## src/rtl/tile_match_engine_if.sv

```systemverilog
// Board-load port for tile_match_engine: one symbol per cycle under valid/ready.
interface tile_match_engine_if #(
  parameter int unsigned SYM_W = 3
) ();
  logic             ld_valid;
  logic [SYM_W-1:0] ld_sym;
  logic             ld_ready;

  modport master (output ld_valid, output ld_sym, input ld_ready);
  modport slave  (input ld_valid, input ld_sym, output ld_ready);
endinterface

```

## src/rtl/tile_match_engine.sv

```systemverilog
// Tile-matching game core: board load, button conditioning, pick/compare/show/done
// sequencing with score, miss counting and win/lose decision.
module tile_match_engine #(
  parameter int unsigned NUM_TILES   = 16,
  parameter int unsigned IDX_W       = 4,
  parameter int unsigned SYM_W       = 3,
  parameter int unsigned SHOW_CYCLES = 50_000_000,
  parameter int unsigned MAX_MISSES  = 0
) (
  input  logic                 CLOCK_50,
  input  logic                 resetn,
  input  logic [2:0]           KEY,
  input  logic [IDX_W-1:0]     SW,
  tile_match_engine_if.slave   ld,
  output logic [NUM_TILES-1:0] reveal_mask,
  output logic [SYM_W-1:0]     first_sym,
  output logic [SYM_W-1:0]     second_sym,
  output logic [IDX_W-1:0]     score,
  output logic [7:0]           misses,
  output logic [2:0]           state,
  output logic                 done,
  output logic                 win,
  output logic                 err
);

  localparam int unsigned TimerW = (SHOW_CYCLES > 1) ? $clog2(SHOW_CYCLES) : 1;
  localparam logic [TimerW-1:0] TimerLoad = TimerW'(SHOW_CYCLES - 1);
  localparam logic [IDX_W-1:0]  LastIdx   = IDX_W'(NUM_TILES - 1);
  localparam logic [IDX_W:0]    AllPairs  = (IDX_W + 1)'(NUM_TILES / 2);

  typedef enum logic [2:0] {
    StLoad    = 3'd0,
    StPick1   = 3'd1,
    StPick2   = 3'd2,
    StCompare = 3'd3,
    StShow    = 3'd4,
    StDone    = 3'd5
  } state_e;

  state_e                state_q;
  logic [SYM_W-1:0]      board_q [NUM_TILES];
  logic [IDX_W-1:0]      wr_ptr_q;
  logic [NUM_TILES-1:0]  matched_q;
  logic [IDX_W-1:0]      first_q, second_q;
  logic                  first_vld_q, second_vld_q;
  logic [SYM_W-1:0]      first_sym_q, second_sym_q;
  logic [TimerW-1:0]     timer_q;
  logic [IDX_W-1:0]      score_q;
  logic [7:0]            misses_q;
  logic                  win_q, err_q;
  logic [2:0]            key_s1_q, key_s2_q, key_prev_q;

  logic [2:0]            press;
  logic                  sw_ok;
  logic [IDX_W:0]        score_inc;
  logic [7:0]            miss_inc;

  // Falling edge of the synchronised, active-low button.
  assign press     = ~key_s2_q & key_prev_q;
  assign sw_ok     = (32'(SW) < NUM_TILES) && !matched_q[SW];
  assign score_inc = {1'b0, score_q} + 1'b1;
  assign miss_inc  = (misses_q == 8'hFF) ? 8'hFF : misses_q + 8'd1;

  always_ff @(posedge CLOCK_50) begin
    if (resetn && (state_q == StLoad) && ld.ld_valid) begin
      board_q[wr_ptr_q] <= ld.ld_sym;
    end
  end

  always_ff @(posedge CLOCK_50) begin
    if (!resetn) begin
      state_q      <= StLoad;
      wr_ptr_q     <= '0;
      matched_q    <= '0;
      first_q      <= '0;
      second_q     <= '0;
      first_vld_q  <= 1'b0;
      second_vld_q <= 1'b0;
      first_sym_q  <= '0;
      second_sym_q <= '0;
      timer_q      <= '0;
      score_q      <= '0;
      misses_q     <= '0;
      win_q        <= 1'b0;
      err_q        <= 1'b0;
      key_s1_q     <= 3'b111;
      key_s2_q     <= 3'b111;
      key_prev_q   <= 3'b111;
    end else begin
      key_s1_q   <= KEY;
      key_s2_q   <= key_s1_q;
      key_prev_q <= key_s2_q;
      err_q      <= 1'b0;

      case (state_q)
        StLoad: begin
          if (ld.ld_valid) begin
            if (wr_ptr_q == LastIdx) begin
              wr_ptr_q     <= '0;
              matched_q    <= '0;
              score_q      <= '0;
              misses_q     <= '0;
              win_q        <= 1'b0;
              first_vld_q  <= 1'b0;
              second_vld_q <= 1'b0;
              first_sym_q  <= '0;
              second_sym_q <= '0;
              state_q      <= StPick1;
            end else begin
              wr_ptr_q <= wr_ptr_q + 1'b1;
            end
          end
        end

        StPick1, StPick2: begin
          if (press[2]) begin
            first_vld_q  <= 1'b0;
            second_vld_q <= 1'b0;
            first_sym_q  <= '0;
            second_sym_q <= '0;
            wr_ptr_q     <= '0;
            state_q      <= StLoad;
          end else if (press[0]) begin
            if (state_q == StPick1 && sw_ok) begin
              first_q     <= SW;
              first_vld_q <= 1'b1;
              first_sym_q <= board_q[SW];
              state_q     <= StPick2;
            end else if (state_q == StPick2 && sw_ok && (SW != first_q)) begin
              second_q     <= SW;
              second_vld_q <= 1'b1;
              second_sym_q <= board_q[SW];
              state_q      <= StCompare;
            end else begin
              err_q <= 1'b1;
            end
          end
        end

        StCompare: begin
          if (first_sym_q == second_sym_q) begin
            matched_q[first_q]  <= 1'b1;
            matched_q[second_q] <= 1'b1;
            score_q      <= score_inc[IDX_W-1:0];
            first_vld_q  <= 1'b0;
            second_vld_q <= 1'b0;
            first_sym_q  <= '0;
            second_sym_q <= '0;
            if (score_inc == AllPairs) begin
              win_q   <= 1'b1;
              state_q <= StDone;
            end else begin
              state_q <= StPick1;
            end
          end else begin
            misses_q <= miss_inc;
            if ((MAX_MISSES != 0) && (32'(miss_inc) >= MAX_MISSES)) begin
              win_q   <= 1'b0;
              state_q <= StDone;
            end else begin
              timer_q <= TimerLoad;
              state_q <= StShow;
            end
          end
        end

        StShow: begin
          if (press[2] || press[1] || (timer_q == '0)) begin
            first_vld_q  <= 1'b0;
            second_vld_q <= 1'b0;
            first_sym_q  <= '0;
            second_sym_q <= '0;
            wr_ptr_q     <= '0;
            state_q      <= press[2] ? StLoad : StPick1;
          end else begin
            timer_q <= timer_q - 1'b1;
          end
        end

        StDone: begin
          if (press[2]) begin
            wr_ptr_q <= '0;
            state_q  <= StLoad;
          end
        end

        default: state_q <= StLoad;
      endcase
    end
  end

  always_comb begin
    reveal_mask = matched_q;
    if (first_vld_q)  reveal_mask[first_q]  = 1'b1;
    if (second_vld_q) reveal_mask[second_q] = 1'b1;
  end

  assign ld.ld_ready = (state_q == StLoad);
  assign first_sym   = first_sym_q;
  assign second_sym  = second_sym_q;
  assign score       = score_q;
  assign misses      = misses_q;
  assign state       = state_q;
  assign done        = (state_q == StDone);
  assign win         = win_q;
  assign err         = err_q;

endmodule

```

## src/flat_wrapper.sv

```systemverilog
// flat-port wrapper written by rule: the top's interface ports become plain ports
module tile_match_engine_flat 
#(
  parameter int unsigned NUM_TILES   = 16,
  parameter int unsigned IDX_W       = 4,
  parameter int unsigned SYM_W       = 3,
  parameter int unsigned SHOW_CYCLES = 50_000_000,
  parameter int unsigned MAX_MISSES  = 0
)
  (CLOCK_50, resetn, KEY, SW, reveal_mask, first_sym, second_sym, score, misses, state, done, win, err, ld_ld_valid, ld_ld_sym, ld_ld_ready);
  tile_match_engine_if #(.SYM_W(SYM_W)) ld_i ();
  input  logic CLOCK_50;
  input  logic resetn;
  input  logic [2:0] KEY;
  input  logic [IDX_W-1:0] SW;
  output logic [NUM_TILES-1:0] reveal_mask;
  output logic [SYM_W-1:0] first_sym;
  output logic [SYM_W-1:0] second_sym;
  output logic [IDX_W-1:0] score;
  output logic [7:0] misses;
  output logic [2:0] state;
  output logic done;
  output logic win;
  output logic err;
  input wire logic [$bits(ld_i.ld_valid)-1:0] ld_ld_valid;
  input wire logic [$bits(ld_i.ld_sym)-1:0] ld_ld_sym;
  output wire logic [$bits(ld_i.ld_ready)-1:0] ld_ld_ready;
  assign ld_i.ld_valid = ld_ld_valid;
  assign ld_i.ld_sym = ld_ld_sym;
  assign ld_ld_ready = ld_i.ld_ready;
  tile_match_engine #(.NUM_TILES(NUM_TILES), .IDX_W(IDX_W), .SYM_W(SYM_W), .SHOW_CYCLES(SHOW_CYCLES), .MAX_MISSES(MAX_MISSES)) u_core (.CLOCK_50(CLOCK_50), .resetn(resetn), .KEY(KEY), .SW(SW), .ld(ld_i), .reveal_mask(reveal_mask), .first_sym(first_sym), .second_sym(second_sym), .score(score), .misses(misses), .state(state), .done(done), .win(win), .err(err));
endmodule
```

## config.mk

```make
export PLATFORM = asap7
export DESIGN_NAME = tile_match_engine_flat
export DESIGN_NICKNAME = d
export VERILOG_FILES = /design/src/rtl/tile_match_engine_if.sv /design/src/rtl/tile_match_engine.sv /design/src/flat_wrapper.sv
export SDC_FILE = /design/constraint.sdc
export NUM_CORES = 1
export LEC_CHECK = 0
export CORE_AREA = 1.2 1.2 14.3 14.5
export CORNER = BC
export DETAILED_ROUTE_END_ITERATION = 8
export DIE_AREA = 0 0 15.5 15.7
export DONT_BUFFER_PORTS = 1
export GPL_TIMING_DRIVEN = 0
export HOLD_SLACK_MARGIN = 5.0
export PLACE_DENSITY = 0.94
export SYNTH_ARGS = -nofsm -noshare
export SYNTH_HDL_FRONTEND = slang
export SYNTH_SLANG_ARGS = --single-unit
```

## constraint.sdc

```tcl
# times in ps, capacitances in fF
create_clock -name CLOCK_50 -period 400 [get_ports CLOCK_50]
set_clock_uncertainty 10 [all_clocks]
set_input_delay 60 -clock CLOCK_50 [delete_from_list [all_inputs] [get_ports CLOCK_50]]
set_output_delay 60 -clock CLOCK_50 [all_outputs]
set_load 2 [all_outputs]
```

==> out/metrics.cfg, run 1 <==
[critical_path]
max_stage_delay_ps=53
regToRegStartpoint=u_core.timer_q[11]$_SDFFE_PN0P_
end_kind=flop
critical-path-slowest-cell=DFFHQNx1
worstRegToRegCells=7
rr_endpoint=u_core.timer_q[7]$_SDFFE_PN0P_
worstPathMaxFanout=10
arrival_ps=314
required_ps=439
crit_path_frequent_cell=AND5x1
worstSetupPathType=flop to flop
crit_buf_inv=1
r2r_slack_ps=125
crit_family=simple AND/OR/NAND/NOR gates
start_kind=flop
crit_chain=AND5x1 -> AND5x1 -> NAND3x2 -> AO21x2 -> BUFx6f -> OA211x2 -> AOI211x1

[sta]
worstMarginPinSlew_ps=65.9
setup-violations-final=0
setup-tns-final_ps=0
maxSlewHeadroom_pct=79.4
hold_viol_final=0
max_clock_freq_ghz=3.64
final.min_clock_period_ps=275
rsz0062_at_grt=false
finalCritPeriodShare_pct=68.7
maxSlewViolCount=0

[power]
totalPowerFinal_uw=1770
total_leakage_power_uw=0.0807
powerDensity_mw_per_mm2=14900
ir_drop_uv=4520

[floorplan]
dieArea_um2=243
die_h_um=15.7
die_w_um=15.5
coreArea_um2=169
initial_core_util_pct=64.8
io_pins=54
rows=48

[cells_and_area]
layout-drive-gt1-share_pct=30.4
num-nets-final=924
final_util_pct=70.7
stdcell_count=1020
syn2layout_area_growth_pct=9.20
num_antenna_cells=0
stdcell_area_um2=119

[clock_network]
cts_tree=done
clk_pin_slew_ps=13
clkLatencyLatePin_ps=64
cts_max_path_buffers=2
cts.repair.resized=0
cts_max_level=4
cts.sinks=136
root_buffer=BUFx4
cts_buffers=17

[logic_synthesis]
synth_top_area_share_pct=36.3
synth_top_area_cell=DFFHQNx1
async_flop_share_pct=0
yosysSeqAreaShare_pct=36.3
synth-seq-cells=136
avgSynthCellArea_um2=0.124
netlist_area_um2=109
ys_warn_count=1
synthesis.nets=895
syn_inst=882
netlist_top_cells_area=DFFHQNx1, AO21x1, NAND2x1, OA211x2, OA21x2
ys.flop_type=DFFHQNx1
yosys.cell_types.count=37

[route]
dr_wl_m3_um=1130
first_iter_violations=162
drc=0
viasPerCell=8.30
vias=8463
drt-total-wl_um=2300
m4_length_um=343
firstDrtPassIters=4
m2_length_um=751
postRouteAntennaNets=0
avgRoutedWirePerCell_um=2.26

[min_path]
min_to=u_core.first_q[3]$_SDFFE_PN0P_
hold_class=input pin to flop
hold_path_depth=2
holdCritStartpoint=SW[3]

[placement]
dp.cells=978
placed_area_um2=112
port_buffers=0
routabilityCongestion=0.614
dp.final_hpwl_um=1660

[global_routing]
grt_overflow_total=0
grt_max_degree=17
grt_pass1_vias=7417
track_usage_pct=11.2
grt_first_pass_wirelength_um=3580

[run_status]
status=finished clean

[run]
max-cap-violations=0

## worst max-delay path by stage
stage / start / end / slack, ps / depth (start not counted)
2_1_floorplan: SW[0] / u_core.first_sym[2]$_SDFFE_PN0P_ / 143 / 9
3_3_place_gp: SW[0] / u_core.first_sym[2]$_SDFFE_PN0P_ / 127 / 9
3_5_place_dp: SW[0] / u_core.first_sym[2]$_SDFFE_PN0P_ / 125 / 9
4_1_cts: u_core.first_q[1]$_SDFFE_PN0P_ / reveal_mask[0] / 128 / 3
5_1_grt: u_core.first_q[1]$_SDFFE_PN0P_ / reveal_mask[0] / 119 / 3
6_report: u_core.timer_q[11]$_SDFFE_PN0P_ / u_core.timer_q[7]$_SDFFE_PN0P_ / 125 / 7
## flip-flops by register name (all words and copies together), names as in the netlist
signal / flops
u_core.key_s2_q: 3
u_core.second_sym: 3
u_core.score: 4
u_core.misses: 8
u_core.key_s1_q: 3
u_core.board_q: 48
u_core.state: 3
u_core.matched_q: 16
u_core.second_vld_q: 1
u_core.second_q: 4
u_core.first_vld_q: 1
u_core.err: 1
u_core.timer_q: 26
u_core.wr_ptr_q: 4
u_core.key_prev_q: 3
u_core.first_sym: 3
u_core.first_q: 4
u_core.win: 1
## what timing repair did
action,in CTS,in global routing
hold buffers,10,0
endpoints found under the hold margin,22,0
setup buffers,0,0
## cell usage in the layout, fill, tap and decap left out, types with 47 or more instances in the layout
master | Yosys | routed
NOR2x1 | 50 | 50
NAND2x1 | 66 | 66
AND3x1 | 49 | 49
AO21x1 | 100 | 100
AND2x2 | 53 | 53
OA21x2 | 47 | 47
BUFx2 | 43 | 53
OA211x2 | 47 | 47
INVx1 | 99 | 99
DFFHQNx1 | 136 | 136
## per-layer routing
metal	share of wire (%)	track usage [%]
M2	33	24.8
M3	49	22.9
M4	15	3.80
M5	3.2	2.71
M6	0	0
M7	0	0
## cells by family after synthesis
logic type      after synthesis  synth area share, %
compound gates              290                 29.9
xor+xnor                      9                 1.32
buf+inv                     154                 7.88
flops                       136                 36.3
simple gates                293                 24.6
## cells in the mapped netlist, types with 16 or more instances
cell and n:
AND2x2 53, AND3x1 49, AND4x1 16, AO21x1 100, AO221x1 21, AO32x1 18, AOI21x1 25, BUFx2 43
DFFHQNx1 136, INVx1 99, NAND2x1 66, NOR2x1 50, OA211x2 47, OA21x2 47, OR3x1 27
## stage by stage
stage / worst slack, ps / hold slack [ps]
after floorplan: 143 / 20.4
after global placement: 127 / 20.7
after detailed placement: 125 / 20.9
after CTS: 128 / 6.31
after global routing: 119 / 5.95
final: 125 / 8.26
## power by group
part / leakage, uW / switching [uW] / internal (uW)
clock: 0.00619 / 220 / 438
sequential: 0.0208 / 27.6 / 590
combinational: 0.0537 / 279 / 216
total: 0.0807 / 527 / 1240
## cell type report
type,count,area (um2)
Multi-Input combinational cell,592,61.0
Fill cell,761,49.4
Sequential cell,136,39.7
Clock buffer,28,6.17
Inverter,100,4.39
Buffer,54,4.21
Tap cell,96,2.80
Timing Repair Buffer,10,0.729
Clock inverter,4,0.350
No activity file was read; power rests on OpenSTA's default activity.
==> inputs of run 2 (changes only) <==
ABC_AREA = 1   (was unset)
CORE_AREA = 1.2 1.2 15.2 15.4   (was 1.2 1.2 14.3 14.5)
DIE_AREA = 0 0 16.4 16.6   (was 0 0 15.5 15.7)
PLACE_DENSITY = 0.89   (was 0.94)
clock period = 230 ps   (was 400 ps; I/O delays follow)
==> run 2 against run 1 <==
Net effect: sequential cell count stayed put; largest power group unchanged; the flow now finishes with violations (setup timing); synthesized cell count grew 2.4%; clock-buffer cell count is 3 lower; largest cell class unchanged; combinational power fell by 5.1%.
==> out/metrics.cfg, run 2 <==
[run_status]
status=finished, violations left
violations=setup timing

[cells_and_area]
syn2layout_area_growth_pct=20.4
largest_reg_flops=48  ; unchanged
final_cell_mix=DFFHQNx1, AO21x1, AOI21x1, NOR2x1, INVx1
largest-register=u_core.board_q
final_common_cell=DFFHQNx1
num_antenna_cells=0  ; unchanged
top_regs=u_core.board_q x48, u_core.timer_q x26, u_core.matched_q x16
num-nets-final=1027  ; +11%
layout-drive-gt1-share_pct=33.4  ; +3.0 points

[logic_synthesis]
netlist_top_cells_area=DFFHQNx1, AO21x1, AOI21x1, NOR2x1, NAND2x1
netlist_area_um2=111  ; +2.0%
synth_fa_ha_area_share_pct=0  ; unchanged
synth-seq-cells=136  ; unchanged
syn_inst=903  ; +2.4%
synth_top_area_share_pct=35.6  ; -0.71 points
synth_comb_area_leader=compound AO/OA/AOI/OAI gates
avgSynthCellArea_um2=0.123  ; -0.37%
ys_warn_count=1  ; unchanged
yosysMostFrequentCell=DFFHQNx1
yosys.cell_types.count=31  ; -16%
synth-simple-area-share_pct=26.3  ; +1.7 points
synthesis.nets=916  ; +2.3%
synth-xor-area-share_pct=2.02  ; +0.69 points
ys_top_cells_by_count=DFFHQNx1, AO21x1, NOR2x1, AOI21x1, INVx1
synth_compound_gate_area_share_pct=29.4  ; -0.49 points
synth_top_area_cell=DFFHQNx1
ys.flop_type=DFFHQNx1
yosysSeqAreaShare_pct=35.6  ; -0.71 points
async_flop_share_pct=0  ; unchanged

[critical_path]
r2r_slack_ps=-10  ; -136 ps
worstSetupPathType=flop to flop
start_kind=flop
worstRegToRegCells=11  ; +4
worstPathMaxFanout=5  ; -5
critical-path-slowest-cell=DFFHQNx1
crit_family=simple AND/OR/NAND/NOR gates
regToRegStartpoint=u_core.timer_q[1]$_SDFFE_PN0P_
required_ps=270  ; -169 ps
max_stage_delay_ps=42  ; -11 ps
crit_chain=AND2x4 -> AND3x4 -> NAND2x2 -> NOR2x2 -> AOI21x1 -> BUFx3 -> INVx3 -> NAND2x2 -> BUFx6f -> OAI21x1 -> AOI21x1
crit_buf_inv=3  ; +2
arrival_ps=280  ; -33 ps
end_kind=flop
rr_endpoint=u_core.second_sym[1]$_SDFFE_PN0P_

[clock_network]
root_buffer=BUFx4
cts.sinks=136  ; unchanged
clkLatencyLatePin_ps=66  ; +2 ps
clk_pin_slew_ps=13  ; about the same
cts_max_level=4  ; unchanged
cts_buffers=17  ; unchanged
cts_max_path_buffers=2  ; unchanged
cts_tree=done

[floorplan]
initial_core_util_pct=57.0  ; -7.8 points
dieArea_um2=272  ; +12%
coreArea_um2=196  ; +16%
rows=52  ; +8.3%
io_pins=54  ; unchanged
die_w_um=16.4  ; +5.8%
die_h_um=16.6  ; +5.7%

[global_routing]
grt_first_pass_wirelength_um=3780  ; +5.8%
grt_overflow_total=0  ; unchanged
track_usage_pct=10.6  ; -0.55 points
grt_max_degree=17  ; unchanged
grt_pass1_vias=7669  ; +3.4%

[power]
powerDensity_mw_per_mm2=19800  ; +33%
ir_drop_uv=5930  ; +31%
total_leakage_power_uw=0.0960  ; +19%
totalPowerFinal_uw=2660  ; +50%

[route]
postRouteAntennaNets=0  ; unchanged
avgRoutedWirePerCell_um=2.28  ; +1.1%
first_iter_violations=130  ; -20%
firstDrtPassIters=4  ; unchanged
vias=8581  ; +1.4%
m4_length_um=267  ; -22%
drt-total-wl_um=2580  ; +12%
dr_wl_m3_um=1380  ; +22%
m2_length_um=845  ; +13%
viasPerCell=7.59  ; -8.5%
drc=0  ; unchanged

[sta]
final.min_clock_period_ps=240  ; -34.4 ps
max_clock_freq_ghz=4.16  ; +14%
worstMarginPinSlew_ps=66.7  ; +0.824 ps
setup-violations-final=51  ; +51
finalCritPeriodShare_pct=104  ; +36 points
maxSlewViolCount=0  ; unchanged
maxSlewHeadroom_pct=79.2  ; -0.26 points
fin_ws_ps=-10.3  ; -136 ps
rsz0062_at_grt=true
hold_viol_final=0  ; unchanged

[min_path]
min_to=u_core.board_q[13][1]$_DFFE_PP_
hold_path_depth=4  ; +2
holdCritStartpoint=ld_ld_sym[1]
hold_class=input pin to flop

[placement]
pre_cts_slack_ps=-44.2  ; -169 ps
routabilityCongestion=0.577  ; -6.0%
port_buffers=0  ; unchanged
dp.final_hpwl_um=1580  ; -4.7%

[run]
max-cap-violations=0  ; unchanged

-- run 2: changes by cell type after synthesis, sizes merged, moves of 26 or more --
cell	previous run	this run
AOI21	25	91
NOR2	50	103
OA211	47	0
OAI21	3	48
AO21	101	129
OR3	27	1
-- run 2: logic make-up (layout without fill, tap and decap cells) --
group | Yosys count | in the layout
AO/OA/AOI/OAI | 310 | 310
XOR/XNOR | 14 | 14
buffers and inverters | 135 | 258
flip-flops | 136 | 136
AND/OR/NAND/NOR | 308 | 308
-- run 2: stage by stage --
stage / utilization (%) / cells / area [um2] / setup TNS (ps) / hold slack, ps
2_1_floorplan: - / 903 / 112 / -340 / 20.4
3_3_place_gp: 58.7 / 1007 / 115 / -1498 / 20.5
3_5_place_dp: 58.7 / 1007 / 115 / -1624 / 21.4
4_1_cts: 65.2 / 1095 / 127 / -38.6 / 6.55
5_1_grt: 68.6 / 1130 / 134 / -577 / 3.86
6_report: 68.6 / 1130 / 134 / -214 / 4.95
-- run 2: worst reg2reg max path, delay by kind of cell, from the launching register on --
family,cells,stage delay (ps)
flip-flops,1,42
buffers and inverters,3,45
AO/OA/AOI/OAI,3,41
AND/OR/NAND/NOR,5,86
-- run 2: final cells by class --
class / count / area (um2)
inverter: 92 / 4.48
clock inverter: 6 / 0.496
fill: 707 / 61.5
sequential: 136 / 39.7
multi-input combinational: 632 / 68.3
buffer: 41 / 3.95
timing repair buffer: 94 / 8.47
clock buffer: 25 / 5.66
tap: 104 / 3.03
-- run 2: worst max path at each step --
stage          cells past startpoint                                end                           start
2_1_floorplan                     11    u_core.timer_q[12]$_SDFFE_PN0P_    u_core.state[1]$_SDFFE_PN0P_
3_3_place_gp                      11    u_core.timer_q[15]$_SDFFE_PN0P_    u_core.state[2]$_SDFFE_PN0P_
3_5_place_dp                      11    u_core.timer_q[11]$_SDFFE_PN0P_    u_core.state[2]$_SDFFE_PN0P_
4_1_cts                           11    u_core.timer_q[11]$_SDFFE_PN0P_    u_core.state[1]$_SDFFE_PN0P_
5_1_grt                           10   u_core.first_sym[1]$_SDFFE_PN0P_    u_core.state[1]$_SDFFE_PN0P_
6_report                          11  u_core.second_sym[1]$_SDFFE_PN0P_  u_core.timer_q[1]$_SDFFE_PN0P_
-- run 2: report_power, final --
group	leakage (uW)	internal, uW	switching (uW)
registers	0.0208	1030	55.9
clock network	0.00584	713	389
logic	0.0693	214	256
-- run 2: what timing repair did --
| item | in CTS | in global routing |
|---|---|---|
| hold buffers | 27 | 0 |
| pin swaps | 31 | 33 |
| hold endpoints to repair | 68 | 0 |
| setup endpoints to repair | 120 | 119 |
| setup buffers | 30 | 35 |
| gates resized for setup | 62 | 65 |
| cloned | 2 | 0 |
-- run 2: layer usage --
layer / vias up / track usage (%) / share of wire (%)
M5: 0 / 2.65 / 3.4
M3: 583 / 23.1 / 53
M6: 0 / 0 / 0
M1: 3235 / - / -
M7: - / 0 / 0
M4: 79 / 2.68 / 10
M2: 4684 / 22.8 / 33
==> inputs of run 3 (changes only) <==
CORE_AREA = 1.2 1.2 14.5 14.7   (was 1.2 1.2 15.2 15.4)
CTS_CLUSTER_SIZE = 10   (was unset)
DIE_AREA = 0 0 15.7 15.9   (was 0 0 16.4 16.6)
PLACE_DENSITY = 0.93   (was 0.89)
clock period = 260 ps   (was 230 ps; I/O delays follow)
==> run 3 against run 2 <==
Net effect: the run now ends clean; worst hold slack improved by 4.4 ps; die area fell by 8.3%; largest cell class unchanged; sequential cell count did not move; final area fell by 7.8%; clock-buffer cell count rose by 2; non-clock buffer count fell by 56; wire length fell by 10%; first-iteration DRC count rose by 36%; global-route usage rose by 0.64 points; combinational power fell by 23%; clock power fell by 8%; largest power group unchanged.
==> out/metrics.cfg, run 3 (synthesis results as in run 2) <==
[run_status]
status=finished clean

[cells_and_area]
num-nets-final=971  ; -5.5%
num_antenna_cells=0  ; unchanged
syn2layout_area_growth_pct=11.0
largest_reg_flops=48  ; unchanged
largest-register=u_core.board_q
fillers=762  ; +7.8%
stdcell_count=1068  ; -5.5%
final_cell_mix=DFFHQNx1, AO21x1, NOR2x1, AOI21x1, INVx1
layout-drive-gt1-share_pct=23.8  ; -9.6 points
final_common_cell=DFFHQNx1
top_regs=u_core.board_q x48, u_core.timer_q x26, u_core.matched_q x16

[route]
drc=0  ; unchanged
avgRoutedWirePerCell_um=2.17  ; -5.0%
drt-total-wl_um=2320  ; -10%
firstDrtPassIters=4  ; unchanged
vias=8164  ; -4.9%
first_iter_violations=177  ; +36%
viasPerCell=7.64  ; +0.66%
postRouteAntennaNets=0  ; unchanged

[global_routing]
grtUsagem4_pct=2.60  ; -0.074 points
track_usage_pct=11.3  ; +0.64 points
grtUsagem2_pct=24.6  ; +1.8 points
grt_max_degree=17  ; unchanged
grt.busiest_layer=M2
gr-usage-m3_pct=23.6  ; +0.43 points
grt_first_pass_wirelength_um=3630  ; -4.0%
grt_overflow_total=0  ; unchanged
grt_pass1_vias=7544  ; -1.6%

[sta]
max_clock_freq_ghz=3.85  ; -7.5%
hold_viol_final=0  ; unchanged
final.min_clock_period_ps=260  ; +19.4 ps
worst_hold_slack_ps=9.37  ; +4.42 ps
finalCritPeriodShare_pct=99.9  ; -4.6 points
worstMarginPinSlew_ps=65.8  ; -0.839 ps
maxSlewHeadroom_pct=79.4  ; +0.26 points
maxSlewViolCount=0  ; unchanged
fin_ws_ps=0.315  ; +10.6 ps
setup-violations-final=0  ; -100%

[clock_network]
cts_tree=done
cts_buffers=17  ; unchanged
clk_pin_slew_ps=12  ; about the same
cts.sinks=136  ; unchanged
cts_max_level=4  ; unchanged
cts_max_path_buffers=2  ; unchanged
clkLatencyLatePin_ps=63  ; -2 ps
root_buffer=BUFx4

[power]
ir_drop_uv=6460  ; +8.9%
powerDensity_mw_per_mm2=18800  ; -4.9%
total_leakage_power_uw=0.0805  ; -16%

[critical_path]
worstRegToRegCells=8  ; -3
arrival_ps=306  ; +26 ps
start_kind=flop
rr_endpoint=u_core.board_q[13][1]$_DFFE_PP_
worstSetupPathType=flop to flop
crit_start=u_core.state[1]$_SDFFE_PN0P_
regToRegStartpoint=u_core.state[1]$_SDFFE_PN0P_
endpoint=u_core.board_q[13][1]$_DFFE_PP_
required_ps=306  ; +36 ps
r2r_slack_ps=0.3  ; +11 ps
worstPathMaxFanout=8  ; +3
end_kind=flop

[floorplan]
io_pins=54  ; unchanged
rows=49  ; -5.8%
dieArea_um2=250  ; -8.3%
initial_core_util_pct=63.6  ; +6.7 points
die_w_um=15.7  ; -4.3%
coreArea_um2=175  ; -11%
die_h_um=15.9  ; -4.2%

[placement]
dp.cells=1001  ; -0.60%
port_buffers=0  ; unchanged
pre_cts_slack_ps=-19.3  ; +24.9 ps
routabilityCongestion=0.605  ; +4.8%
dp.final_hpwl_um=1560  ; -1.3%

[run]
max-cap-violations=0  ; unchanged

[min_path]
hold_class=input pin to flop

[run 3: cell types whose count changed in the layout (fill, tap and decap cells not counted), sizes merged]
| cell | before | now |
|---|---|---|
| BUF | 160 | 106 |
| INV | 98 | 96 |
[run 3: layout make-up]
class	instances	area (um2)	area share [%]
tap	98	2.86	2.31
inverter	92	4.17	3.37
sequential	136	39.7	32.1
multi-input combinational	632	64.3	52.0
clock inverter	4	0.394	0.318
buffer	43	3.35	2.71
timing repair buffer	36	2.77	2.24
clock buffer	27	6.04	4.88
[run 3: worst min-delay path by stage]
stage / start / endpoint / depth (start not counted)
after detailed placement: u_core.key_s1_q[0]$_SDFF_PN1_ / u_core.key_s2_q[0]$_SDFF_PN1_ / 1
after global placement: u_core.key_s1_q[2]$_SDFF_PN1_ / u_core.key_s2_q[2]$_SDFF_PN1_ / 1
after floorplan: u_core.key_s1_q[0]$_SDFF_PN1_ / u_core.key_s2_q[0]$_SDFF_PN1_ / 1
after CTS: ld_ld_sym[0] / u_core.board_q[12][0]$_DFFE_PP_ / 4
after global routing: ld_ld_sym[2] / u_core.board_q[5][2]$_DFFE_PP_ / 4
final: SW[3] / u_core.first_q[3]$_SDFFE_PN0P_ / 4
[run 3: what timing repair did]
item,CTS,global route
hold buffers,28,2
pin swaps,1,1
gates resized for setup,2,5
setup buffers,2,4
setup endpoints to repair,29,48
hold endpoints to repair,63,2
[run 3: worst max-delay path: stages (launching register included)]
cell and delay (ps):
DFFHQNx2 53, AND3x1 23, BUFx3 22, AND3x1 32, AND3x1 30, AND3x1 37, NOR2x1 12, AO21x1 17
BUFx2 13
[run 3: report_power, final]
part,leakage (uW),switching (uW),internal (uW),total (uW)
Clock,0.00616,338,670,1010
Sequential,0.0207,48.6,910,958
Combinational,0.0536,205,156,361
Total,0.0805,592,1730,2330
[run 3: per-layer routing]
| layer | up-vias | share of wire, % | wire length [um] |
|---|---|---|---|
| M7 | - | 0 | 0 |
| M6 | 0 | 0 | 0 |
| M3 | 578 | 51 | 1180 |
| M4 | 88 | 10 | 242 |
| M2 | 4373 | 35 | 802 |
| M5 | 2 | 3.8 | 87 |
| M1 | 3123 | - | - |
[run 3: per-stage QoR]
step	power [uW]	utilization, %	TNS [ps]	cell area, um2
2_1_floorplan	1290	-	0	111
3_3_place_gp	1320	65.3	-324	114
3_5_place_dp	1320	65.3	-369	114
5_1_grt	2370	70.6	-0.0606	124
4_1_cts	2320	70.3	0	123
6_report	2330	70.6	0	124
